`src/rtl/estados_pkg.sv`:
```
// Shared constants for the estados code lock: state encoding,
// seven-segment patterns and the default five-digit BCD code.
package estados_pkg;

    localparam logic [2:0] S0     = 3'd0;
    localparam logic [2:0] S1     = 3'd1;
    localparam logic [2:0] S2     = 3'd2;
    localparam logic [2:0] S3     = 3'd3;
    localparam logic [2:0] S4     = 3'd4;
    localparam logic [2:0] ABERTO = 3'd5;
    localparam logic [2:0] ERRO   = 3'd6;

    localparam logic [6:0] SEG_S0     = 7'b0111111;
    localparam logic [6:0] SEG_S1     = 7'b0000110;
    localparam logic [6:0] SEG_S2     = 7'b1011011;
    localparam logic [6:0] SEG_S3     = 7'b1001111;
    localparam logic [6:0] SEG_S4     = 7'b1100110;
    localparam logic [6:0] SEG_ABERTO = 7'b1110111;
    localparam logic [6:0] SEG_ERRO   = 7'b1111001;

    localparam logic [19:0] CODE_DEF = 20'h59060;

endpackage

```
`src/rtl/estados_seg7.sv`:
```
// Seven-segment decode of the lock state, bit order {g,f,e,d,c,b,a}.
module estados_seg7
    import estados_pkg::*;
(
    input  logic [2:0] estado_i,
    output logic [6:0] display_o
);

    always_comb begin
        display_o = SEG_S0;
        case (estado_i)
            S0:      display_o = SEG_S0;
            S1:      display_o = SEG_S1;
            S2:      display_o = SEG_S2;
            S3:      display_o = SEG_S3;
            S4:      display_o = SEG_S4;
            ABERTO:  display_o = SEG_ABERTO;
            ERRO:    display_o = SEG_ERRO;
            default: display_o = SEG_S0;
        endcase
    end

endmodule

```
`src/rtl/estados.sv`:
```
// Five-digit code lock FSM with rising-edge entry detection.
// Define ESTADOS_SYNC_IN_EN to add two-flop input synchronizers.
module estados
    import estados_pkg::*;
#(
    parameter logic [19:0] CODE = CODE_DEF
) (
    input  logic       clk,
    input  logic       reset,
    input  logic [3:0] numero,
    input  logic       insere,
    output logic       ledErro,
    output logic [6:0] display
);

    logic       ins_w;
    logic [3:0] num_w;

`ifdef ESTADOS_SYNC_IN_EN
    logic       ins_s1_q, ins_s2_q;
    logic [3:0] num_s1_q, num_s2_q;

    always_ff @(posedge clk or posedge reset) begin
        if (reset) begin
            ins_s1_q <= 1'b1;
            ins_s2_q <= 1'b1;
            num_s1_q <= 4'd0;
            num_s2_q <= 4'd0;
        end else begin
            ins_s1_q <= insere;
            ins_s2_q <= ins_s1_q;
            num_s1_q <= numero;
            num_s2_q <= num_s1_q;
        end
    end

    assign ins_w = ins_s2_q;
    assign num_w = num_s2_q;
`else
    assign ins_w = insere;
    assign num_w = numero;
`endif

    // insere_q resets high so a key held through reset is not an entry
    logic insere_q;
    logic pulso;

    always_ff @(posedge clk or posedge reset) begin
        if (reset) insere_q <= 1'b1;
        else       insere_q <= ins_w;
    end

    assign pulso = ins_w & ~insere_q;

    logic [2:0] estado_atual;
    logic [2:0] estado_d;
    logic [3:0] esperado;

    always_comb begin
        esperado = 4'd0;
        case (estado_atual)
            S0:      esperado = CODE[19:16];
            S1:      esperado = CODE[15:12];
            S2:      esperado = CODE[11:8];
            S3:      esperado = CODE[7:4];
            S4:      esperado = CODE[3:0];
            default: esperado = 4'd0;
        endcase
    end

    // S0..S4 encode the count of correct digits, so a hit advances by one
    always_comb begin
        estado_d = estado_atual;
        if (pulso) begin
            case (estado_atual)
                S0, S1, S2, S3, S4:
                    estado_d = (num_w == esperado) ? estado_atual + 3'd1
                                                   : ERRO;
                default:
                    estado_d = estado_atual;
            endcase
        end
    end

    always_ff @(posedge clk or posedge reset) begin
        if (reset) estado_atual <= S0;
        else       estado_atual <= estado_d;
    end

    assign ledErro = (estado_atual == ERRO);

    estados_seg7 u_seg7 (
        .estado_i  (estado_atual),
        .display_o (display)
    );

endmodule

```
`config.mk`:
```
export PLATFORM = asap7
export DESIGN_NAME = estados
export DESIGN_NICKNAME = d
export VERILOG_FILES = /design/src/rtl/estados_pkg.sv /design/src/rtl/estados_seg7.sv /design/src/rtl/estados.sv
export SDC_FILE = /design/constraint.sdc
export NUM_CORES = 1
export LEC_CHECK = 0
export ABC_AREA = 0
export BUFFER_PORTS_ARGS = -buffer_cell BUFx2_ASAP7_75t_R
export CAP_MARGIN = 20
export CORE_MARGIN = 1.5
export CORE_UTILIZATION = 36
export CORNER = BC
export CTS_CLUSTER_DIAMETER = 40
export DETAILED_ROUTE_END_ITERATION = 7
export SLEW_MARGIN = 20
export SYNTH_ARGS = -nofsm -noshare
export SYNTH_HDL_FRONTEND = slang
export SYNTH_SLANG_ARGS = --single-unit
```
`constraint.sdc`:
```
# times in ps, capacitances in fF
create_clock -name clk -period 170 [get_ports clk]
set_input_delay 34 -clock clk [delete_from_list [all_inputs] [get_ports clk]]
set_output_delay 34 -clock clk [all_outputs]
set_load 2 [all_outputs]
```
* After elaboration in Yosys (flattened, before gate mapping) *
Cells that the tools add are included.

storage, ports and cells
  output and inout port bits = 8
  logic and storage cells = 18
  bits in registers = 4

operators by class
  muxes and demuxes = 3
  reductions and logical operators = 3
  eq/ne operators = 7
  $add $sub $neg = 1
  bitwise operators = 2

operators with widths
  cell                 number
  $pmux 7 s6           1
  $pmux 4 s3           1
  $eq 3x3->1 const B   3
  $eq 3x2->1 const B   2
  $reduce_or 5->1      1
  $eq 4x4->1           1
  $add 3x1->3 const B  1
  $eq 3x1->1 const B   1
  $logic_not 3->1      1
  $mux 3               1
  $reduce_and 2->1     1
  $and 1x1->1          1
  $not 1->1            1

* Longest topological paths before layout *
Gate-level depths: netlist of the first run.

  depth after elaboration = 4
  mapped depth = 4

* Cells and area by module *
A second synthesis of the first run with hierarchy kept.

unflattened totals
  cells, all modules = 53
  area total of the unflattened synthesis = 6.196 µm²

by module, submodules not included
  module        area an instance (µm²)  cells each  instances  seq. area each (µm²)
  estados       5.016                   40          1          1.516
  estados_seg7  1.181                   13          1          0.000

* Least setup slack after synthesis of the first run *
Ideal clock, no wire load.

  path type = flip-flop to flip-flop
  start = register estado_atual[1]
  end = register estado_atual[1]
  slack = 7.1 ps
  required time = 164.7 ps
  path buffers = 0
  arrival time = 157.6 ps
  cell stages (with the launch flop) = 5
  cell sequence = DFFASRHQNx1 OR2x2 OR5x1 OA211x2 OA22x2

between the ends
  word-level cells in the longest chain between the ends = 4

ends and longest elaborated chain
  item                                RTL line                      RTL
  start: declaration                  estados.sv:55                 logic [2:0] estado_atual;
  start signal: assignment            estados.sv:87                 else estado_atual <= estado_d;
  $eq 3x2->1 (tied with other cells)  estados.sv:61, estados.sv:75
  $pmux 4 s3                          estados.sv:61                 case (estado_atual)
  $eq 4x4->1                          estados.sv:77                 estado_d = (num_w == esperado) ? estado_atual + 3'd1
  $mux 3                              estados.sv:77

Parallel ways exist; a longest one is shown, timed or not.
A chain may end at the register's enable or synchronous reset.

* Final worst setup path of the first run *
  start = register estado_atual[1]
  end = output port display[6]

between the ends
  word-level cells in the longest chain between the ends = 2

ends and longest elaborated chain
  item                                RTL line            RTL
  $eq 3x3->1 (tied with other cells)  estados_seg7.sv:11  case (estado_i)
  $pmux 7 s6 (*)                      estados_seg7.sv:11
  end: declaration                    estados.sv:13       output logic [6:0] display

Every way passes the cells marked *; elsewhere a longest branch is shown, timed or not.

==> results of run 1 <==
[worst register-to-register path: cells and delay by family, from the launching register on]
family	cells	stage delay, ps
simple gates	2	52
compound gates	2	52
flops	1	45
buf+inv	1	19
[power by group through the flow]
stage / Sequential [mW] / Combinational (mW) / Clock [mW]
global placement: 0.0386 / 0.0798 / 0
detailed placement: 0.0386 / 0.0800 / 0
finish: 0.0375 / 0.101 / 0.0377
CTS: 0.0374 / 0.0975 / 0.0376
floorplan: 0.0400 / 0.0523 / 0
global route: 0.0376 / 0.104 / 0.0386
[metrics by stage]
stage | TNS, ps | worst slack [ps] | power (mW) | std cells
after global placement | 0 | 7.51 | 0.118 | 99
final | -10.3 | -5.24 | 0.176 | 112
after global routing | -25.8 | -8.20 | 0.181 | 112
after CTS | -9.45 | -4.49 | 0.172 | 107
after floorplan | 0 | 7.06 | 0.0923 | 54
after detailed placement | 0 | 7.63 | 0.119 | 99
[kinds of logic (layout without fill, tap and decap cells)]
family / count (synthesis) / in the layout / share of synthesized area
simple gates: 20 / 20 / 0.323
compound gates: 15 / 15 / 0.273
buf+inv: 9 / 39 / 0.0800
flops: 4 / 4 / 0.260
xor+xnor: 2 / 2 / 0.0575
other cells: 1 / 4 / 0.00750
[routing by layer]
layer  up-vias  part of all wire  track usage
M4          13             0.071       0.0168
M6           0                 0            0
M5           0             0.057       0.0214
M7           -                 0            0
M3          38              0.50       0.0684
M2         304              0.36       0.0658
M1         234                 -            -
[sequential cells by signal (all words and copies together), names as in the netlist]
signal,flops
insere_q,1
estado_atual,3
[synth_stat cells]
cell and count:
OA21x2_ASAP7_75t_R 7, XNOR2x1_ASAP7_75t_R 1, DFFASRHQNx1_ASAP7_75t_R 4, AO21x1_ASAP7_75t_R 4, NAND3x1_ASAP7_75t_R 1, OAI21x1_ASAP7_75t_R 1
OR2x2_ASAP7_75t_R 1, AND2x2_ASAP7_75t_R 3, XNOR2x2_ASAP7_75t_R 1, OR3x1_ASAP7_75t_R 4, AO221x1_ASAP7_75t_R 1, NAND2x1_ASAP7_75t_R 8
TIEHIx1_ASAP7_75t_R 1, OR5x1_ASAP7_75t_R 2, OA211x2_ASAP7_75t_R 1, INVx2_ASAP7_75t_R 1, AND3x1_ASAP7_75t_R 1, BUFx2_ASAP7_75t_R 2
INVx1_ASAP7_75t_R 6, OA22x2_ASAP7_75t_R 1
[cell type report]
cell class	instances	share of cell area
clock buffer	3	0.0230
inverter	7	0.0368
multi-input combinational	37	0.406
sequential	4	0.160
tap	28	0.0859
tie	4	0.0184
timing repair buffer	29	0.270
[path summary, 6_finish.rpt]
kind                                             start                          end  cells after the start
min                                             insere           insere_q$_DFF_PP1_                      1
max                        estado_atual[1]$_DFFE_PP0P_                   display[6]                      4
min reg2reg                         insere_q$_DFF_PP1_  estado_atual[0]$_DFFE_PP0P_                      3
min in group asynchronous                        reset  estado_atual[2]$_DFFE_PP0P_                      2
max in group asynchronous                        reset           insere_q$_DFF_PP1_                      2
max reg2reg                estado_atual[0]$_DFFE_PP0P_  estado_atual[1]$_DFFE_PP0P_                      5
[repair_timing]
item,4_1_cts,5_1_grt
setup buffers,5,5
endpoints found under the setup margin,6,8
pin swaps,3,8
resized for setup,9,2
==> flow_summary.json, run 1 <==
{
  "outcome": "finished, violations left",
  "failed_checks": "negative setup slack",
  "first_global_vias": 518,
  "number_of_storage_elements_in_the_synthesis_netlist": 4,
  "core.rowCount": 14,
  "finalWorstPathRequiredPeriod_ps": 175,
  "dieArea_um2": 49.3,
  "cellInternalPower_mw": 0.113,
  "final.period_utilization": 1.03,
  "final_antenna_net_count": 0,
  "cell_type_with_the_largest_total_area_after_synthesis": "DFFASRHQNx1_ASAP7_75t_R",
  "dpl_cell_area_um2": 8.09,
  "grt_pass1_wl_um": 217,
  "die_y_um": 7.02,
  "num_io_pins": 15,
  "layout_common_cells": "BUFx3_ASAP7_75t_R (16), BUFx2_ASAP7_75t_R (13), OA21x2_ASAP7_75t_R (7), NAND2x1_ASAP7_75t_R (7)",
  "grt_start_max_net_pins": 12,
  "route.vias.total": 589,
  "cts_hold_repair.buffers": 0,
  "final_critical_path_setup_slack_ps": -5.24,
  "end_kind": "output pin",
  "routedLengthm2_um": 50,
  "area_growth_pct": 63.0,
  "crit_chain": "BUFx3 > OR3x1 > OA21x2 > BUFx3",
  "worst_ep_required_time_ps": 136,
  "timing.final.max_slew_violations": 0,
  "dr_wl_m3_um": 70,
  "layout.cells.most_common": "BUFx3_ASAP7_75t_R",
  "crit_family": "flip-flops",
  "layout-drive-gt1-share": 0.595,
  "rsz0062_at_grt": "true",
  "yosys-top-cells-area": "DFFASRHQNx1_ASAP7_75t_R (26%), OA21x2_ASAP7_75t_R (12%), NAND2x1_ASAP7_75t_R (12%), AO21x1_ASAP7_75t_R (6.0%), OR3x1_ASAP7_75t_R (6.0%)",
  "synthCells": 51,
  "fin_hold_ws_ps": 10.6,
  "slew_hr": 0.891,
  "startpoint_class_of_the_critical_path": "flop",
  "cts_max_level": 1,
  "power_switching_share": 0.359,
  "vdd_drop_max_mv": 3.59,
  "clock_sink_count": 4,
  "power.static_leakage_nw": 7.14,
  "synthesis.area_per_instance_um2": 0.114,
  "cts_root_buf": "BUFx2_ASAP7_75t_R",
  "slowest_stage_delay_cp_ps": 51,
  "final.fill_count": 110,
  "mappedNetlistArea_um2": 5.83,
  "sequential_cell_area_um2": 1.52,
  "netlist.area_leader.share": 0.260,
  "cp_num_buf_inv": 2,
  "netSwitchingPower_mw": 0.0630,
  "register_to_register_setup_slack_ps": -3,
  "rd_place_congestion": 0.471,
  "cts_tree": "done",
  "floorplan.initialDensity": 0.386,
  "critical-path-top-cell-by-count": "BUFx3_ASAP7_75t_R",
  "power.combinational.fraction": 0.572,
  "vias_per_cell": 5.26,
  "multiInputGateArea_um2": 3.86,
  "finish.utilization": 0.629,
  "setup_viols_final": 4,
  "routed_wire_length_per_instance_um": 1.25,
  "power.density_nw_per_um2": 18500,
  "routed_wirelength_um": 140,
  "design.core.area_um2": 15.1,
  "fp.dieW_um": 7.02,
  "power_frac_clock": 0.215,
  "dr.pass1.iters": 2,
  "finish.net_count": 93,
  "n_antenna_cell": 0,
  "yosys_warnings": 1,
  "hold_path.class": "primary input to flop",
  "wp_data_arrival_ps": 141,
  "hpwl_um": 105,
  "globalRouteOverflowTotal": 0,
  "post_synth_num_cell_types": 20,
  "power_frac_seq": 0.213,
  "tightest_slew_ps": 34.7,
  "detail_route.iter0.violations": 12,
  "setup.worst_path.class": "flop to output pin",
  "final_cell_area_um2": 9.51,
  "cap_violations": 0,
  "cts-buffers-inserted": 3,
  "timing.critical_path.fanout_max": 4,
  "drcViolationCount": 0,
  "portBuffers": 14,
  "worst_path_max_delay_cell": "DFFASRHQNx1_ASAP7_75t_R",
  "skew_ps": 1.53,
  "worst_skew_pair.late_latency_ps": 26,
  "synth.yosys.seq_area_share": 0.260,
  "detailroute.wirelength.m4_um": 10,
  "ctsLongestPathBuffers": 2,
  "cts.clk_slew.worst_paths_ps": 7,
  "global_route.usage.total": 0.0350,
  "max_freq_mhz": 5710,
  "report.final.hold_viol_count": 0
}
Power figures use the tool's default switching activity.
==> inputs of run 2 (changes only) <==
--- a/config.mk
+++ b/config.mk
@@ -5,9 +5,10 @@
 export SDC_FILE = /design/constraint.sdc
 export NUM_CORES = 1
 export LEC_CHECK = 0
-export ABC_AREA = 0
+export ABC_AREA = 1
 export BUFFER_PORTS_ARGS = -buffer_cell BUFx2_ASAP7_75t_R
 export CAP_MARGIN = 20
+export CORE_ASPECT_RATIO = 1.1
 export CORE_MARGIN = 1.5
 export CORE_UTILIZATION = 36
 export CORNER = BC
==> run 2 against run 1 <==
  * The run still ends with negative setup slack unresolved
  * Die area rose by 13%
  * Final area increased by 16%
  * Worst hold slack better by 1.3 ps
  * Non-clock buffer count rose by 3
  * Sequential share of layout area is 2.2 points lower
  * Count of clock-buffer cells in the layout did not move
  * Sequential cell count is the same
  * Clock skew fell by 0.72 ps
  * Critical endpoint is now display[0]
  * Largest cell class unchanged
  * Largest power group is now the clock network
==> flow_summary.json, run 2 <==
{
  "dr.pass1.iters": 2,
  "top_register": "estado_atual",
  "die_y_um": 7.67,
  "final_critical_path_setup_slack_ps": -9.69,
  "cap_violations": 0,
  "layout_common_cells": "BUFx3_ASAP7_75t_R (16), BUFx2_ASAP7_75t_R (12), INVx1_ASAP7_75t_R (7), BUFx6f_ASAP7_75t_R (7), NOR2x1_ASAP7_75t_R (5)",
  "n_antenna_cell": 0,
  "vias_per_cell": 4.41,
  "first_global_vias": 508,
  "dominantRegCellSynth": "DFFASRHQNx1_ASAP7_75t_R",
  "cts-buffers-inserted": 3,
  "critical-path-top-cell-by-count": "AO21x1_ASAP7_75t_R",
  "power.static_leakage_nw": 8.95,
  "portBuffers": 14,
  "tightest_slew_ps": 29.1,
  "floorplan.initialDensity": 0.392,
  "final_cell_area_um2": 11.0,
  "final_antenna_net_count": 0,
  "power.density_nw_per_um2": 7130,
  "worst_skew_pair.late_latency_ps": 25,
  "grt_start_max_net_pins": 11,
  "routed_wire_length_per_instance_um": 1.06,
  "cts.clk_slew.worst_paths_ps": 7,
  "cell_type_with_the_largest_total_area_after_synthesis": "DFFASRHQNx1_ASAP7_75t_R",
  "report.final.hold_viol_count": 0,
  "finish.net_count": 100,
  "end_kind": "output pin",
  "vdd_drop_max_mv": 1.90,
  "failed_checks": "negative setup slack",
  "max_freq_mhz": 5570,
  "regs_by_ff_count": "estado_atual: 3 flops, insere_q: 1 flops",
  "startpoint_class_of_the_critical_path": "flop",
  "final.period_utilization": 1.06,
  "route.vias.total": 542,
  "timing.critical_path.fanout_max": 2,
  "globalRouteOverflowTotal": 0,
  "mappedNetlistArea_um2": 7.13,
  "rd_place_congestion": 0.462,
  "fp.dieW_um": 7.24,
  "area_growth_pct": 54.2,
  "global_route.usage.total": 0.0298,
  "wp_data_arrival_ps": 146,
  "hpwl_um": 101,
  "total_power_mw": 0.0784,
  "timing.final.max_slew_violations": 0,
  "slew_hr": 0.909,
  "hold_path.class": "primary input to async pin",
  "synth.yosys.seq_area_share": 0.213,
  "cts_tree": "done",
  "cts_root_buf": "BUFx2_ASAP7_75t_R",
  "finish.cell_count_without_fillers": 123,
  "synthCells": 56,
  "clock_sink_count": 4,
  "outcome": "finished, violations left",
  "crit_chain": "NAND2x1 > AND2x2 > AO21x1 > AO21x1 > BUFx3",
  "dp_cells": 106,
  "layout.cells.most_common": "BUFx3_ASAP7_75t_R",
  "worst_path_max_delay_cell": "DFFASRHQNx1_ASAP7_75t_R",
  "number_of_storage_elements_in_the_synthesis_netlist": 4,
  "async_reset_ff_frac": 1.00,
  "dpl_cell_area_um2": 8.95,
  "netlist.area_leader.share": 0.213,
  "dieArea_um2": 55.5,
  "drcViolationCount": 0,
  "slowest_stage_delay_cp_ps": 45,
  "detail_route.iter0.violations": 4,
  "worst_ep_required_time_ps": 136,
  "largest_register_ffs": 3,
  "num_io_pins": 15,
  "design.core.area_um2": 18.2,
  "rsz0062_at_grt": "true",
  "synthesis.area_per_instance_um2": 0.127,
  "core.rowCount": 16,
  "skew_ps": 0.808,
  "routed_wirelength_um": 130,
  "setup_viols_final": 6,
  "layout-drive-gt1-share": 0.560,
  "yosys_warnings": 1,
  "grt_pass1_wl_um": 209,
  "yosys-top-cells-area": "DFFASRHQNx1_ASAP7_75t_R (21%), BUFx12f_ASAP7_75t_R (7.4%), NAND3x1_ASAP7_75t_R (6.7%), OAI21x1_ASAP7_75t_R (6.5%), NAND2x1_ASAP7_75t_R (6.1%)",
  "synth_most_common_cell": "INVx1_ASAP7_75t_R",
  "ctsLongestPathBuffers": 2,
  "setup.worst_path.class": "flop to output pin",
  "finalWorstPathRequiredPeriod_ps": 180,
  "synthTopCellsByCount": "INVx1_ASAP7_75t_R (9), NAND2x1_ASAP7_75t_R (5), NOR2x1_ASAP7_75t_R (5)",
  "cts_max_level": 1,
  "post_synth_num_cell_types": 23
}
## run 2: critical path: cells and delay by family (launching register included)
| family | cells | cell delay, ps |
|---|---|---|
| buf+inv | 1 | 14 |
| compound gates | 2 | 33 |
| flops | 1 | 45 |
| simple gates | 2 | 28 |
## run 2: final timing paths
| kind | startpoint | to | slack [ps] | cells after the start |
|---|---|---|---|---|
| worst max-delay path | estado_atual[0]$_DFFE_PP0P_ | display[0] | -10 | 5 |
| worst min-delay path | reset | estado_atual[1]$_DFFE_PP0P_ | 12 | 2 |
| worst max register to register | estado_atual[1]$_DFFE_PP0P_ | estado_atual[2]$_DFFE_PP0P_ | -5 | 8 |
| worst min register to register | insere_q$_DFF_PP1_ | estado_atual[0]$_DFFE_PP0P_ | 59 | 3 |
| max in group asynchronous | reset | insere_q$_DFF_PP1_ | 139 | 2 |
| min in group clk | insere | insere_q$_DFF_PP1_ | 13 | 1 |
## run 2: what timing repair did
action                                  4_1_cts  5_1_grt
gates resized for setup                      11        7
endpoints found under the setup margin        4        8
pin swaps                                     5        8
setup buffers                                 8        6
endpoints found under the hold margin         0        0
hold buffers                                  0        0
## run 2: cell families after synthesis
kind of cell           Yosys count  share of synthesized area
AO/OA/AOI/OAI                   11                      0.166
buffers and inverters           15                      0.176
AND/OR/NAND/NOR                 21                      0.344
XOR/XNOR                         4                     0.0961
flip-flops                       4                      0.213
other                            1                    0.00613
## run 2: layout make-up
| type | instances | area, µm² |
|---|---|---|
| inverter | 12 | 0.642 |
| sequential | 4 | 1.52 |
| fill | 114 | 7.20 |
| clock buffer | 3 | 0.219 |
| tap | 32 | 0.933 |
| tie | 4 | 0.175 |
| multi-input combinational | 36 | 4.43 |
| timing repair buffer | 32 | 3.08 |
## run 2: power breakdown
part | switching [mW] | internal, mW | leakage (nW)
Combinational | 0.00805 | 0.00575 | 8.34
Clock | 0.0132 | 0.0232 | 0.130
Sequential | 0.000529 | 0.0276 | 0.479
Total | 0.0218 | 0.0566 | 8.95
## run 2: stage by stage
stage                      util  worst slack (ps)  TNS (ps)  hold slack (ps)
final                     0.604             -9.69     -29.5             11.9
after global routing      0.604             -14.0     -68.3             12.1
after CTS                 0.561             -9.24     -24.2             12.2
after detailed placement  0.492              7.69         0             38.9
after global placement    0.492              8.54         0             39.1
after floorplan               -              5.80         0             24.0
## run 2: layer usage
| layer | track usage | wire length [µm] | up-vias |
|---|---|---|---|
| M7 | 0 | 0 | - |
| M6 | 0 | 0 | 0 |
| M5 | 0.0242 | 9 | 0 |
| M4 | 0.00154 | 6 | 9 |
| M3 | 0.0538 | 64 | 23 |
| M2 | 0.0668 | 50 | 282 |
| M1 | - | - | 228 |
==> inputs of run 3 (changes only) <==
--- a/config.mk
+++ b/config.mk
@@ -9,7 +9,6 @@
 export BUFFER_PORTS_ARGS = -buffer_cell BUFx2_ASAP7_75t_R
 export CAP_MARGIN = 20
 export CORE_ASPECT_RATIO = 1.1
-export CORE_MARGIN = 1.5
 export CORE_UTILIZATION = 36
 export CORNER = BC
 export CTS_CLUSTER_DIAMETER = 40
==> run 3 against run 2 <==
  * The flow still finishes with violations (negative setup slack)
  * Sequential cell count unchanged
  * Count of clock-buffer cells in the layout unchanged
  * Core utilization is 3.0 points lower
  * Wire length down 15%
  * Final area down 4.9%
  * Fmax is 0.30% lower
  * Power decreased by 0.83%
  * Largest cell class unchanged
  * Critical path depth did not move
  * Sequential share of layout area is 0.71 points higher
  * Clock power up 2%
  * Worst hold slack lost 0.73 ps
  * Register-to-register slack barely moved
==> flow_summary.json, run 3 (synthesized netlist as in run 2, its figures left out) <==
{
  "rd_place_congestion": 0.457,
  "worst_skew_pair.late_latency_ps": 25,
  "worst_ep_required_time_ps": 136,
  "dr_wl_m3_um": 55,
  "routed_wirelength_um": 111,
  "cts_root_buf": "BUFx2_ASAP7_75t_R",
  "finish.cell_count_without_fillers": 118,
  "route.vias.total": 506,
  "skew_ps": 1.01,
  "area_growth_pct": 46.6,
  "detail_route.iter0.violations": 2,
  "vias_per_cell": 4.29,
  "cap_violations": 0,
  "portBuffers": 14,
  "failed_checks": "negative setup slack",
  "dieArea_um2": 41.6,
  "grt_start_max_net_pins": 11,
  "top_register": "estado_atual",
  "register_to_register_setup_slack_ps": -4,
  "timing.critical_path.fanout_max": 2,
  "rr_endpoint": "estado_atual[2]$_DFFE_PP0P_",
  "setup_viols_final": 6,
  "final_cell_area_um2": 10.5,
  "hpwl_um": 85.9,
  "final_critical_path_setup_slack_ps": -10.2,
  "num_io_pins": 15,
  "power.static_leakage_nw": 8.30,
  "report.final.hold_viol_count": 0,
  "grt_pass1_wl_um": 194,
  "power.density_nw_per_um2": 7440,
  "design.core.area_um2": 18.2,
  "tightest_slew_ps": 28.5,
  "floorplan.initialDensity": 0.392,
  "max_freq_mhz": 5550,
  "n_antenna_cell": 0,
  "fp.dieW_um": 6.24,
  "rr_startpoint": "estado_atual[1]$_DFFE_PP0P_",
  "dr.pass1.iters": 2,
  "setup-tns-final_ps": -25.9,
  "routed_wire_length_per_instance_um": 0.941,
  "end_kind": "output pin",
  "largest_register_ffs": 3,
  "cts_max_level": 1,
  "dp_cells": 106,
  "finish.net_count": 95,
  "rsz0062_at_grt": "true",
  "setup.worst_path.class": "flop to output pin",
  "slew_hr": 0.911,
  "vdd_drop_max_mv": 2.20,
  "timing.final.max_slew_violations": 0,
  "r2r.worst_path.cells": 8,
  "core.rowCount": 16,
  "detailroute.wirelength.m4_um": 11,
  "clock_sink_count": 4,
  "hold_path.class": "primary input to async pin",
  "cts_hold_repair.buffers": 0,
  "drcViolationCount": 0,
  "first_global_vias": 523,
  "startpoint_class_of_the_critical_path": "flop",
  "final.period_utilization": 1.06,
  "ctsLongestPathBuffers": 2,
  "globalRouteOverflowTotal": 0,
  "layout-drive-gt1-share": 0.523,
  "routedLengthm2_um": 34,
  "layout.cells.most_common": "BUFx3_ASAP7_75t_R",
  "regs_by_ff_count": "estado_atual: 3 flops, insere_q: 1 flops",
  "place_worst_setup_slack_ps": 10.7,
  "layout_common_cells": "BUFx3_ASAP7_75t_R (13), BUFx2_ASAP7_75t_R (11), INVx1_ASAP7_75t_R (7), BUFx6f_ASAP7_75t_R (6), NOR2x1_ASAP7_75t_R (5)",
  "finalWorstPathRequiredPeriod_ps": 180,
  "global_route.usage.total": 0.0386,
  "outcome": "finished, violations left",
  "final_antenna_net_count": 0,
  "die_y_um": 6.67,
  "wp_data_arrival_ps": 146,
  "cts-buffers-inserted": 3,
  "dpl_cell_area_um2": 9.07,
  "cts_tree": "done",
  "cts.clk_slew.worst_paths_ps": 7
}
==> run 3: stage by stage <==
step           hold WS (ps)  power (mW)   util
5_1_grt                10.9      0.0815  0.575
2_1_floorplan          24.0      0.0366      -
4_1_cts                11.1      0.0783  0.548
6_report               11.2      0.0777  0.575
3_5_place_dp           39.2      0.0412  0.498
3_3_place_gp           39.1      0.0411  0.498
==> run 3: timing repair <==
item                                    CTS  global route
setup buffers                             6             3
endpoints found under the setup margin    5             8
resized for setup                         8             7
hold endpoints to repair                  0             0
pin swaps                                 5             6
==> run 3: worst max path at each step <==
stage                                           start                           to  slack, ps  cells after the start
after CTS                 estado_atual[1]$_DFFE_PP0P_                   display[0]        -10                      5
after global placement    estado_atual[0]$_DFFE_PP0P_  estado_atual[2]$_DFFE_PP0P_         11                      7
after floorplan           estado_atual[0]$_DFFE_PP0P_                   display[0]          6                      5
final                     estado_atual[2]$_DFFE_PP0P_                   display[0]        -10                      5
after detailed placement  estado_atual[0]$_DFFE_PP0P_  estado_atual[2]$_DFFE_PP0P_         11                      7
after global routing      estado_atual[2]$_DFFE_PP0P_                   display[0]        -17                      5
==> run 3: layout make-up <==
type	instances	area [µm²]
fill	117	7.74
multi-input combinational	36	4.37
timing repair buffer	27	2.60
sequential	4	1.52
tap	32	0.933
inverter	12	0.642
clock buffer	3	0.219
tie	4	0.175
==> run 3: metal layers <==
layer  vias up  track usage  share of wire
M1         217            -              -
M4           9       0.0108          0.099
M3          21       0.0756           0.50
M7           -            0              0
M2         259       0.0779           0.31
M5           0       0.0256          0.081
M6           0            0              0
==> run 3: critical path: stages (launching register included) <==
cell and delay (ps):
DFFASRHQNx1_ASAP7_75t_R 44, INVx1_ASAP7_75t_R 11, AND2x2_ASAP7_75t_R 18, AO21x1_ASAP7_75t_R 17, AO21x1_ASAP7_75t_R 16, BUFx3_ASAP7_75t_R 14
==> run 3: where the power goes <==
part | switching, mW | internal (mW) | total [mW]
clock | 0.0138 | 0.0232 | 0.0370
combinational | 0.00760 | 0.00501 | 0.0126
sequential | 0.000502 | 0.0276 | 0.0281
total | 0.0219 | 0.0558 | 0.0777
